## config.mk

```make
export PLATFORM = asap7
export DESIGN_NAME = multicycle_controller
export DESIGN_NICKNAME = d
export VERILOG_FILES = /design/src/rtl/multicycle_controller.sv
export SDC_FILE = /design/constraint.sdc
export NUM_CORES = 1
export LEC_CHECK = 0
export BUFFER_PORTS_ARGS = -buffer_cell BUFx2_ASAP7_75t_R
export CAP_MARGIN = 20
export CORE_MARGIN = 2.5
export CORE_UTILIZATION = 50
export CORNER = BC
export DETAILED_ROUTE_END_ITERATION = 16
export PLACE_DENSITY = 0.83
export SLEW_MARGIN = 40
export SYNTH_ARGS = -nofsm -noshare
export SYNTH_HDL_FRONTEND = slang
export SYNTH_SLANG_ARGS = --single-unit
```

## constraint.sdc

```tcl
# times in ps, capacitances in fF
create_clock -name clk -period 250 [get_ports clk]
set_input_delay 37.5 -clock clk [delete_from_list [all_inputs] [get_ports clk]]
set_output_delay 37.5 -clock clk [all_outputs]
set_load 1 [all_outputs]
```

## src/rtl/multicycle_controller.sv

```systemverilog
// Multicycle ARM sequencing controller: Moore FSM, ALU decode, NZCV flags, condition gating.
// Optional MC_MEM_HANDSHAKE_EN makes FETCH/MEMREAD/MEMWRITE wait for mem_ready.
module multicycle_controller (
  input  logic       clk,
  input  logic       reset,
  input  logic [1:0] Op,
  input  logic [5:0] Funct,
  input  logic [3:0] Rd,
  input  logic [3:0] Cond,
  input  logic [3:0] ALUFlags,
  input  logic       mem_ready,
  output logic       PCWrite,
  output logic       MemWrite,
  output logic       RegWrite,
  output logic       IRWrite,
  output logic       AdrSrc,
  output logic       ALUSrcA,
  output logic [1:0] ALUSrcB,
  output logic [1:0] ResultSrc,
  output logic [1:0] ALUControl,
  output logic [1:0] ImmSrc,
  output logic [1:0] RegSrc,
  output logic [3:0] FLAGS,
  output logic [3:0] state
);

  typedef enum logic [3:0] {
    S_FETCH    = 4'd0,
    S_DECODE   = 4'd1,
    S_MEMADR   = 4'd2,
    S_MEMREAD  = 4'd3,
    S_MEMWB    = 4'd4,
    S_MEMWRITE = 4'd5,
    S_EXECUTER = 4'd6,
    S_EXECUTEI = 4'd7,
    S_ALUWB    = 4'd8,
    S_BRANCH   = 4'd9
  } state_t;

  state_t     cur_state, next_state;
  logic       mem_done;
  logic       next_pc, ir_w, reg_w, mem_w, branch, alu_op;
  logic       cond_ex, cond_q, no_write;
  logic [1:0] flag_w;
  logic [3:0] cmd;

`ifdef MC_MEM_HANDSHAKE_EN
  assign mem_done = mem_ready;
`else
  logic mem_ready_unused;
  assign mem_ready_unused = mem_ready;
  assign mem_done = 1'b1;
`endif

  assign cmd   = Funct[4:1];
  assign state = cur_state;

  always_ff @(posedge clk) begin
    if (reset) begin
      cur_state <= S_FETCH;
      FLAGS     <= 4'b0000;
      cond_q    <= 1'b0;
    end else begin
      cur_state <= next_state;
      if (cur_state == S_DECODE) cond_q <= cond_ex;
      if ((cur_state == S_EXECUTER || cur_state == S_EXECUTEI) && cond_q) begin
        if (flag_w[1]) FLAGS[3:2] <= ALUFlags[3:2];
        if (flag_w[0]) FLAGS[1:0] <= ALUFlags[1:0];
      end
    end
  end

  always_comb begin
    next_state = S_FETCH;
    next_pc    = 1'b0;
    ir_w       = 1'b0;
    reg_w      = 1'b0;
    mem_w      = 1'b0;
    branch     = 1'b0;
    alu_op     = 1'b0;
    AdrSrc     = 1'b0;
    ALUSrcA    = 1'b0;
    ALUSrcB    = 2'b00;
    ResultSrc  = 2'b00;
    case (cur_state)
      S_FETCH: begin
        ir_w       = mem_done;
        next_pc    = mem_done;
        ALUSrcA    = 1'b1;
        ALUSrcB    = 2'b10;
        ResultSrc  = 2'b10;
        next_state = mem_done ? S_DECODE : S_FETCH;
      end
      S_DECODE: begin
        ALUSrcA   = 1'b1;
        ALUSrcB   = 2'b10;
        ResultSrc = 2'b10;
        case (Op)
          2'b01:   next_state = S_MEMADR;
          2'b00:   next_state = Funct[5] ? S_EXECUTEI : S_EXECUTER;
          2'b10:   next_state = S_BRANCH;
          default: next_state = S_FETCH;
        endcase
      end
      S_MEMADR: begin
        ALUSrcB    = 2'b01;
        next_state = Funct[0] ? S_MEMREAD : S_MEMWRITE;
      end
      S_MEMREAD: begin
        AdrSrc     = 1'b1;
        next_state = mem_done ? S_MEMWB : S_MEMREAD;
      end
      S_MEMWB: begin
        ResultSrc = 2'b01;
        reg_w     = 1'b1;
      end
      S_MEMWRITE: begin
        AdrSrc     = 1'b1;
        mem_w      = 1'b1;
        next_state = mem_done ? S_FETCH : S_MEMWRITE;
      end
      S_EXECUTER: begin
        alu_op     = 1'b1;
        next_state = S_ALUWB;
      end
      S_EXECUTEI: begin
        ALUSrcB    = 2'b01;
        alu_op     = 1'b1;
        next_state = S_ALUWB;
      end
      S_ALUWB:  reg_w = 1'b1;
      S_BRANCH: begin
        ALUSrcB   = 2'b01;
        ResultSrc = 2'b10;
        branch    = 1'b1;
      end
      default: next_state = S_FETCH;
    endcase
    // While reset is held the datapath sees a quiet FETCH: selects parked, nothing written.
    if (reset) begin
      next_pc   = 1'b0;
      ir_w      = 1'b0;
      reg_w     = 1'b0;
      mem_w     = 1'b0;
      branch    = 1'b0;
      alu_op    = 1'b0;
      AdrSrc    = 1'b0;
      ALUSrcA   = 1'b1;
      ALUSrcB   = 2'b10;
      ResultSrc = 2'b10;
    end
  end

  always_comb begin
    ALUControl = 2'b00;
    flag_w     = 2'b00;
    if (alu_op) begin
      case (cmd)
        4'b0100: ALUControl = 2'b00;
        4'b0010: ALUControl = 2'b01;
        4'b0000: ALUControl = 2'b10;
        4'b1100: ALUControl = 2'b11;
        4'b1010: ALUControl = 2'b01;
        default: ALUControl = 2'b00;
      endcase
      flag_w[1] = Funct[0];
      flag_w[0] = Funct[0] & (cmd == 4'b0100 || cmd == 4'b0010 || cmd == 4'b1010);
    end
  end

  // CMP writes flags only; memory Funct bits alias the cmd field, so qualify by Op.
  assign no_write = (Op == 2'b00) && (cmd == 4'b1010);

  always_comb begin
    cond_ex = 1'b0;
    case (Cond)
      4'b0000: cond_ex = FLAGS[2];
      4'b0001: cond_ex = ~FLAGS[2];
      4'b0010: cond_ex = FLAGS[1];
      4'b0011: cond_ex = ~FLAGS[1];
      4'b0100: cond_ex = FLAGS[3];
      4'b0101: cond_ex = ~FLAGS[3];
      4'b0110: cond_ex = FLAGS[0];
      4'b0111: cond_ex = ~FLAGS[0];
      4'b1000: cond_ex = FLAGS[1] & ~FLAGS[2];
      4'b1001: cond_ex = ~(FLAGS[1] & ~FLAGS[2]);
      4'b1010: cond_ex = (FLAGS[3] == FLAGS[0]);
      4'b1011: cond_ex = (FLAGS[3] != FLAGS[0]);
      4'b1100: cond_ex = ~FLAGS[2] & (FLAGS[3] == FLAGS[0]);
      4'b1101: cond_ex = FLAGS[2] | (FLAGS[3] != FLAGS[0]);
      4'b1110: cond_ex = 1'b1;
      default: cond_ex = 1'b0;
    endcase
  end

  assign PCWrite  = next_pc | (cond_q & (branch | (reg_w & (Rd == 4'hF))));
  assign RegWrite = reg_w & cond_q & ~no_write;
  assign MemWrite = mem_w & cond_q;
  assign IRWrite  = ir_w;
  assign ImmSrc   = Op;
  assign RegSrc   = {Op == 2'b01, Op == 2'b10};

endmodule

```

Word level (Yosys, flattened, before mapping)
Cells that the tools add are included.
W data, S select, Z words.
- register bits: 9
- input bits: 23
- word-level logic and storage cells: 97
- equal/unequal tests: 32
- multiplexer cells: 26
- bitwise operators: 17
- reduce and logical (&&, ||, !) cells: 18
- operators with widths (kind ; number):
    $eq A4 B4 Y1 const B ; 12
    $eq A4 B3 Y1 const B ; 9
    $eq A4 B2 Y1 const B ; 5
    $pmux W4 S5 ; 1
    $mux W1 ; 15
    $pmux W1 S15 ; 1
    $logic_not A4 Y1 ; 3
    $pmux W4 S3 ; 1
    $reduce_or A2 Y1 ; 5
    $and A1 B1 Y1 ; 8
    $eq A4 B1 Y1 const B ; 2
    $mux W2 ; 4
    $pmux W2 S2 ; 2
    $not A1 Y1 ; 6
    $pmux W2 S3 ; 1
    $reduce_or A3 Y1 ; 2
    $reduce_and A2 Y1 ; 2
    $logic_or A1 B1 Y1 ; 3
    $mux W3 ; 1
    $or A1 B1 Y1 ; 3
    $eq A2 B1 Y1 const B ; 1
    $eq A2 B2 Y1 const B ; 1
    $logic_and A1 B1 Y1 ; 2
    $logic_not A2 Y1 ; 1
    2 further kinds ; 2

Longest topological paths before layout
Gate-level depths: netlist (run 1).
- word-level depth: 8
- gate-level depth with buffers: 7
- mapped depth without buffers: 5

Worst setup path after synthesis (run 1)
Ideal clock, no wire load.
- kind: in2out
- start point: input port reset
- end point: output port PCWrite
- data arrival time: 143.9 ps
- data required time: 212.5 ps
- setup slack: 68.6 ps
- cell stages on the path: 5
- cell sequence: BUFx2 -> INVx1 -> AND3x1 -> AND3x1 -> AO32x1
- longest elaborated chain between the ends: 5
- RTL lines (what ; RTL line ; RTL):
    start, declared ; 5 ; input logic reset,
    $mux W1 ; 140 ; if (reset) begin
    $and A1 B1 Y1 ; 196 ; assign PCWrite = next_pc | (cond_q & (branch | (reg_w & (Rd == 4'hF))));
    $or A1 B1 Y1 ; 196 ;
    $and A1 B1 Y1 ; 196 ;
    $or A1 B1 Y1 * ; 196 ;
    end, declared ; 12 ; output logic PCWrite,
Mark *: on every way between the ends. The rest lies on a longest branch, timed or not.

Worst setup path in the final report (run 1)
- start point: register cur_state[2] (netlist: state[2])
- end point: output port ALUControl[1]
- longest elaborated chain between the ends: 5
- RTL lines (what ; RTL line ; RTL):
    start, declared ; 40 ; state_t cur_state, next_state;
    start signal, assigned ; 64 ; cur_state <= next_state;
    $eq A4 B3 Y1 ; 85 ; case (cur_state)
    $reduce_or A2 Y1 (no line) * ; -- ;
    $mux W1 * ; 85 ;
    $mux W1 * ; 140 ;
    $mux W2 * ; 157 ; if (alu_op) begin
    end, declared ; 20 ; output logic [1:0] ALUControl,
Marked as above.

==> metrics.txt, run 1 <==
hold-critical path depth 2; total length of routed wires 375 µm; drt first-iter violations 21; Worst Path Max Fanout 8; max-slew violation count 0; worst hold start ALUFlags[3]; power share of the clock group between 20% and 30%; CTS buffer count 3; CTS tree built; sequential element share of the synthesized area slightly below 20%; max_slew headroom between 70% and 80%; area delta synth->final 28.2%; drt pass-1 iters 4; switch share between 30 and 40%; # DRC 0; GR Util M2 under 10%; M4 GRT Util under 10%; hold worst-path end FLAGS[3]; Hold Path Class primary input to flip-flop; IO Port Bufs 45; Tot GR Track Use 4.43%; post-DP HPWL approximately 320 µm; count of cell types in the netlist 28; grt total ovfl 0; Die Y about 10 µm; RR Startpoint state[2]; crit path DAT between 150 and 200 ps; nets 187; synthesized flop and latch total 9; FF-to-FF path depth 5; number of global-route vias before repair between 1000 and 1500; Max Clk Rate roughly 4300 MHz; Clock Skew 1.50 ps; internal power between 100 and 150 µW; CP Class flip-flop to output port; Initial Utilization between 50% and 60%; Seq pwr share 39.1%; crit end category output port; Sw Pwr between 50 and 60 µW; core area roughly 25 µm²; Place WS between 40 and 50 ps; largest net degree at the start of global routing 14; DIE AREA approximately 100 µm²; I/O pins 47; M3 Use GR about 8.2%; GR peak layer M3; via count approximately 1300; routability cong. between 0.5 and 0.6; Mapped Nets roughly 150; combinational share of power about 37%; Resized cells post-CTS 0; CTS Sinks 9; Root Driver BUFx2; fin crit share between 90% and 100%; Tot Pwr 164 µW; Fillers roughly 150; Clock Latency Late Sink around 28 ps; CP Launch Type flip-flop; row count 18; antenna cells 0; setup slack, reg-to-reg approximately 46 ps; VDD IR-drop max 5750 µV; antenna violation net count after detailed routing 0; # hold bufs at CTS 0; setup violators final 0; synthesized area per cell roughly 0.11 µm²; Cells after DPL roughly 200; die width slightly above 10 µm; Via density approximately 6.5; required time worst endpoint approximately 210 ps; synthesized cell area between 10 and 15 µm²; Worst-path clk slew between 10 and 15 ps; Clock Path Buffers 2; Final Instance Count excl. Fillers 199; PwrDens roughly 9500 nW/µm²; first-pass GRT wire length about 600 µm; Final Hold Viols 0; Warnings, synthesis 1; setup ws final between 15 and 20 ps; Mapped Cells between 100 and 150; status finished, final reports clean; Tmin final 233 ps; H-Tree Depth 1; Max Cap Viol 0; Reg2Reg Capture Point FLAGS[0]; actual transition at the worst max-transition pin ~80 ps; drt wl/cell approximately 1.9 µm; post-CTS setup buffers 0; proportion of layout cells with a drive suffix above 1 roughly half; leakage power 11.2 nW; RSZ-0062 raised after global routing no; setup TNS 0 ps
## worst max-delay path: stages (launching register included)
cell and delay [ps]:
DFFHQNx1 67, INVx8 14, NAND2x2 7, OR4x1 33, OR3x1 23, INVx1 6
BUFx2 14
## power by group through the flow
stage	combinational (mW)	sequential, mW	clock, mW
global placement	0.0595	0.0657	0
finish	0.0600	0.0641	0.0399
floorplan	0.0447	0.0624	0
CTS	0.0603	0.0641	0.0398
detailed placement	0.0601	0.0658	0
global route	0.0628	0.0644	0.0411
## flip-flops by register name (all words and copies together), names as in the netlist
name    flops
FLAGS       4
state       4
cond_q      1
## worst max-delay path by stage
| stage | start | to | slack [ps] | cells after the start |
|---|---|---|---|---|
| after global routing | state[2] | ALUControl[1] | 13 | 6 |
| after detailed placement | reset | PCWrite | 43 | 6 |
| final | state[2] | ALUControl[1] | 17 | 6 |
| after CTS | state[2] | ALUControl[1] | 19 | 6 |
| after global placement | reset | PCWrite | 43 | 6 |
| after floorplan | reset | PCWrite | 69 | 5 |
## per-layer routing
metal	wire (µm)	part of all wire [%]
M3	168	45
M6	0	0
M4	65	17
M7	0	0
M5	35	9.3
M2	106	28
## area by class of cell
| cell class | instances | area [µm²] | share of cell area [%] |
|---|---|---|---|
| Multi-Input combinational cell | 85 | 9.13 | 52.6 |
| Inverter | 20 | 0.977 | 5.63 |
| Tap cell | 36 | 1.05 | 6.05 |
| Clock buffer | 4 | 0.292 | 1.68 |
| Sequential cell | 9 | 2.62 | 15.1 |
| Timing Repair Buffer | 45 | 3.28 | 18.9 |
## through the flow
stage / utilization (%) / hold WS, ps / cell area [µm²]
finish: 69.6 / 23.3 / 17.4
floorplan: - / 43.1 / 13.5
CTS: 69.6 / 23.4 / 17.4
detailed placement: 68.4 / 50.8 / 17.1
global placement: 68.4 / 50.7 / 17.1
global route: 69.6 / 23.4 / 17.4
## kinds of logic after synthesis
kind of cell / after synthesis / share of synthesized area [%]
AO/OA/AOI/OAI: 29 / 25.3
XOR/XNOR: 5 / 5.93
buffers and inverters: 29 / 13.1
flip-flops: 9 / 19.4
AND/OR/NAND/NOR: 51 / 36.2
## synth_stat cells
master     n  share of area [%]
OA21x2     7                5.3
OR5x1      1               0.86
NAND2x1    4                2.6
AO22x1     1               0.97
OR4x1      4                3.0
XNOR2x2    1                1.2
AND5x1     2                1.7
AO32x1     2                1.7
AND4x1     6                4.5
NOR2x1     2                1.3
BUFx6f     2                2.2
XOR2x2     4                4.7
INVx1     19                6.1
BUFx2      7                3.8
INVx8      1                1.1
AND3x1    14                9.1
AO211x2    1                1.7
OR2x2      1               0.65
AND2x2     6                3.9
OAI21x1    4                3.4
NOR3x1     2                2.4
OR3x1      8                5.2
OA31x2     1                1.6
NAND2x2    1                1.1
OA211x2    8                6.9
DFFHQNx1   9                 19
AO21x1     3                1.9
AOI21x1    2                1.7
## placed cells by master (no fill, tap or decap)
master	Yosys	layout
AND2x2	6	6
AND3x1	14	14
AND4x1	6	6
AND5x1	2	2
AO211x2	1	1
AO21x1	3	3
AO22x1	1	1
AO32x1	2	2
AOI21x1	2	2
BUFx2	7	49
DFFHQNx1	9	9
INVx1	19	19
INVx8	1	1
NAND2x1	4	4
NAND2x2	1	1
NOR2x1	2	2
NOR3x1	2	2
OA211x2	8	8
OA21x2	7	7
OA31x2	1	1
OAI21x1	4	4
OR2x2	1	1
OR3x1	8	8
OR4x1	4	4
OR5x1	1	1
XNOR2x2	1	1
XOR2x2	4	4
(Power assumes the default switching activity.)
==> run 2, diff against run 1 <==
--- a/config.mk
+++ b/config.mk
@@ -13,4 +13,5 @@
 export DETAILED_ROUTE_END_ITERATION = 16
 export PLACE_DENSITY = 0.83
+export RECOVER_POWER = 100
 export SLEW_MARGIN = 40
 export SYNTH_ARGS = -nofsm -noshare
==> constraint.sdc (replaced) <==
# times in ps, capacitances in fF
create_clock -name clk -period 250 [get_ports clk]
set_input_delay 12.5 -clock clk [delete_from_list [all_inputs] [get_ports clk]]
set_output_delay 12.5 -clock clk [all_outputs]
set_load 1 [all_outputs]
==> run 2 against run 1 <==
Effect of this change:
- core utilization grew 0.94 points
- register-to-register slack improved by 17 ps
- routed wire length rose by 4.8%
==> metrics.txt, run 2 (synthesis results as in run 1) <==
RR Startpoint state[2]; I/O pins 47 (unchanged); CP max stage delay 61 ps (-6 ps); Sw Pwr 54.1 µW (+3.0%); Clock Path Buffers 2 (unchanged); routability cong. 0.514 (about the same); final core utilization 70.5% (+0.94 points); Crit path max-delay family flip-flops; most frequent cells in the layout BUFx2 (53), INVx1 (19), AND3x1 (14); max-slew violation count 0 (unchanged); largest net degree at the start of global routing 13 (-1); core area 24.9 µm² (unchanged); PwrDens 9450 nW/µm² (about the same); Final Hold Viols 0 (unchanged); switch share 32.6% (+0.53 points); Clock Skew 1.48 ps (-0.0199 ps); # DRC 0 (unchanged); power share of the clock group 24.8% (+0.5 points); CTS buffer count 3 (unchanged); DIE AREA 104 µm² (unchanged); hold-critical path depth 3 (+1); Root Driver BUFx2; Worst Path Max Fanout 11 (+3); Max Clk Rate 4850 MHz (+13%); via count 1330 (+3.0%); nets 191 (+2.1%); row count 18 (unchanged); setup slack, reg-to-reg 63 ps (+17 ps); Hold Slack 9.28 ps (-14.0 ps); IO Port Bufs 45 (unchanged); CP Class flip-flop to output port; M3 WL 183 µm (+8.9%); post-CTS setup buffers 0 (unchanged); crit path capture ALUSrcB[0]; Critical path buffers and inverters 2 (-1); drt first-iter violations 39 (+86%); Via density 6.55 (+0.99%); antenna violation net count after detailed routing 0 (unchanged); critical path depth 5 (-1); Worst-path clk slew 14 ps (about the same); M2 WL 105 µm (-0.94%); commonest non-fill, non-tap cell in the layout BUFx2; VDD IR-drop max 4180 µV (-27%); crit end category output port; status finished, final reports clean; die width 10.2 µm (unchanged); number of global-route vias before repair 1263 (+0.24%); M4 Routed Length 72 µm (+11%); combinational share of power 37.5% (+0.9 points); Clock Latency Late Sink 29 ps (about the same); required time worst endpoint 238 ps (+25 ps); H-Tree Depth 1 (unchanged); setup TNS 0 ps (unchanged); drt pass-1 iters 4 (unchanged); Tmin final 206 ps (-26.9 ps); CP Launch Type flip-flop; total length of routed wires 393 µm (+4.8%); leakage power 11.4 nW (+1.7%); Max Cap Viol 0 (unchanged); CTS tree built; Initial Utilization 54.3% (unchanged); area delta synth->final 30.0%; drt wl/cell 1.94 µm (+2.7%); fin crit share 82.4% (-11 points); antenna cells 0 (unchanged); RSZ-0062 raised after global routing no; Seq pwr share 37.7% (-1.4 points); crit path DAT 194 ps (-2 ps); CP startpoint state[1]; Hold Path Class primary input to flip-flop; post-DP HPWL 342 µm (+5.6%); first-pass GRT wire length 611 µm (+2.7%); Tot GR Track Use 4.66% (+0.24 points); grt total ovfl 0 (unchanged); max_slew headroom 81.6% (+6.6 points); actual transition at the worst max-transition pin 58.8 ps (-21.2 ps); most used cell, CP OA21x2; CTS Sinks 9 (unchanged); proportion of layout cells with a drive suffix above 1 49.7% (+0.62 points); Reg2Reg Capture Point FLAGS[0]; Fillers 149 (-2.6%); internal power 112 µW (+0.52%); critical-path cell list INVx1 -> AND3x1 -> OA21x2 -> OA21x2 -> BUFx2; FF-to-FF path depth 5 (unchanged); Die Y 10.2 µm (unchanged); setup violators final 0 (unchanged); slowest CP cell DFFHQNx1
run 2: cell count changes in the layout (fill, tap and decap cells not counted):
cell | previous run | this run
BUFx2 | 49 | 53
NAND2x1 | 4 | 5
NAND2x2 | 1 | 0
run 2: power groups by stage:
stage                     combinational (mW)  sequential, mW  clock (mW)
after floorplan                       0.0447          0.0624           0
after global placement                0.0614          0.0645           0
after detailed placement              0.0625          0.0645           0
after CTS                             0.0632          0.0628      0.0409
after global routing                  0.0653          0.0629      0.0431
final                                 0.0623          0.0626      0.0413
run 2: area by class of cell:
cell class	instances	area, µm²	share of cell area [%]
timing repair buffer	49	3.57	20.3
clock buffer	4	0.292	1.66
tap	36	1.05	5.97
sequential	9	2.62	14.9
inverter	20	0.977	5.56
multi-input combinational	85	9.07	51.6
run 2: routing by layer:
metal	up-vias	track usage (%)	share of wire [%]
M1	524	-	-
M2	671	7.36	27
M3	103	8.95	47
M4	32	4.51	18
M5	0	2.28	8.1
M6	0	0	0
M7	-	0	0
run 2: worst min-delay path by stage:
stage,from,end,slack [ps]
after floorplan,ALUFlags[2],FLAGS[2],18
after global placement,ALUFlags[2],FLAGS[2],30
after detailed placement,ALUFlags[2],FLAGS[2],30
after CTS,ALUFlags[2],FLAGS[2],9
after global routing,ALUFlags[2],FLAGS[2],9
final,ALUFlags[2],FLAGS[2],9
run 2: timing repair:
item,4_1_cts,5_1_grt
setup endpoints to repair,0,0
gates resized for setup,0,0
hold buffers,2,0
hold endpoints to repair,2,0
run 2: worst reg2reg max path: cells and delay by family, from the launching register on:
kind | cells | stage delay (ps)
AOI/OAI and AO/OA | 1 | 26
buffers and inverters | 1 | 11
and+or+nand+nor | 3 | 95
DFF | 1 | 53
run 2: per-stage QoR:
| step | area, µm² | cells | total power, mW | setup WS, ps |
|---|---|---|---|---|
| after floorplan | 13.5 | 123 | 0.107 | 72.1 |
| after global placement | 17.2 | 197 | 0.126 | 62.2 |
| after detailed placement | 17.2 | 197 | 0.127 | 61.0 |
| after CTS | 17.7 | 203 | 0.167 | 44.2 |
| after global routing | 17.6 | 203 | 0.171 | 36.3 |
| final | 17.6 | 203 | 0.166 | 43.9 |
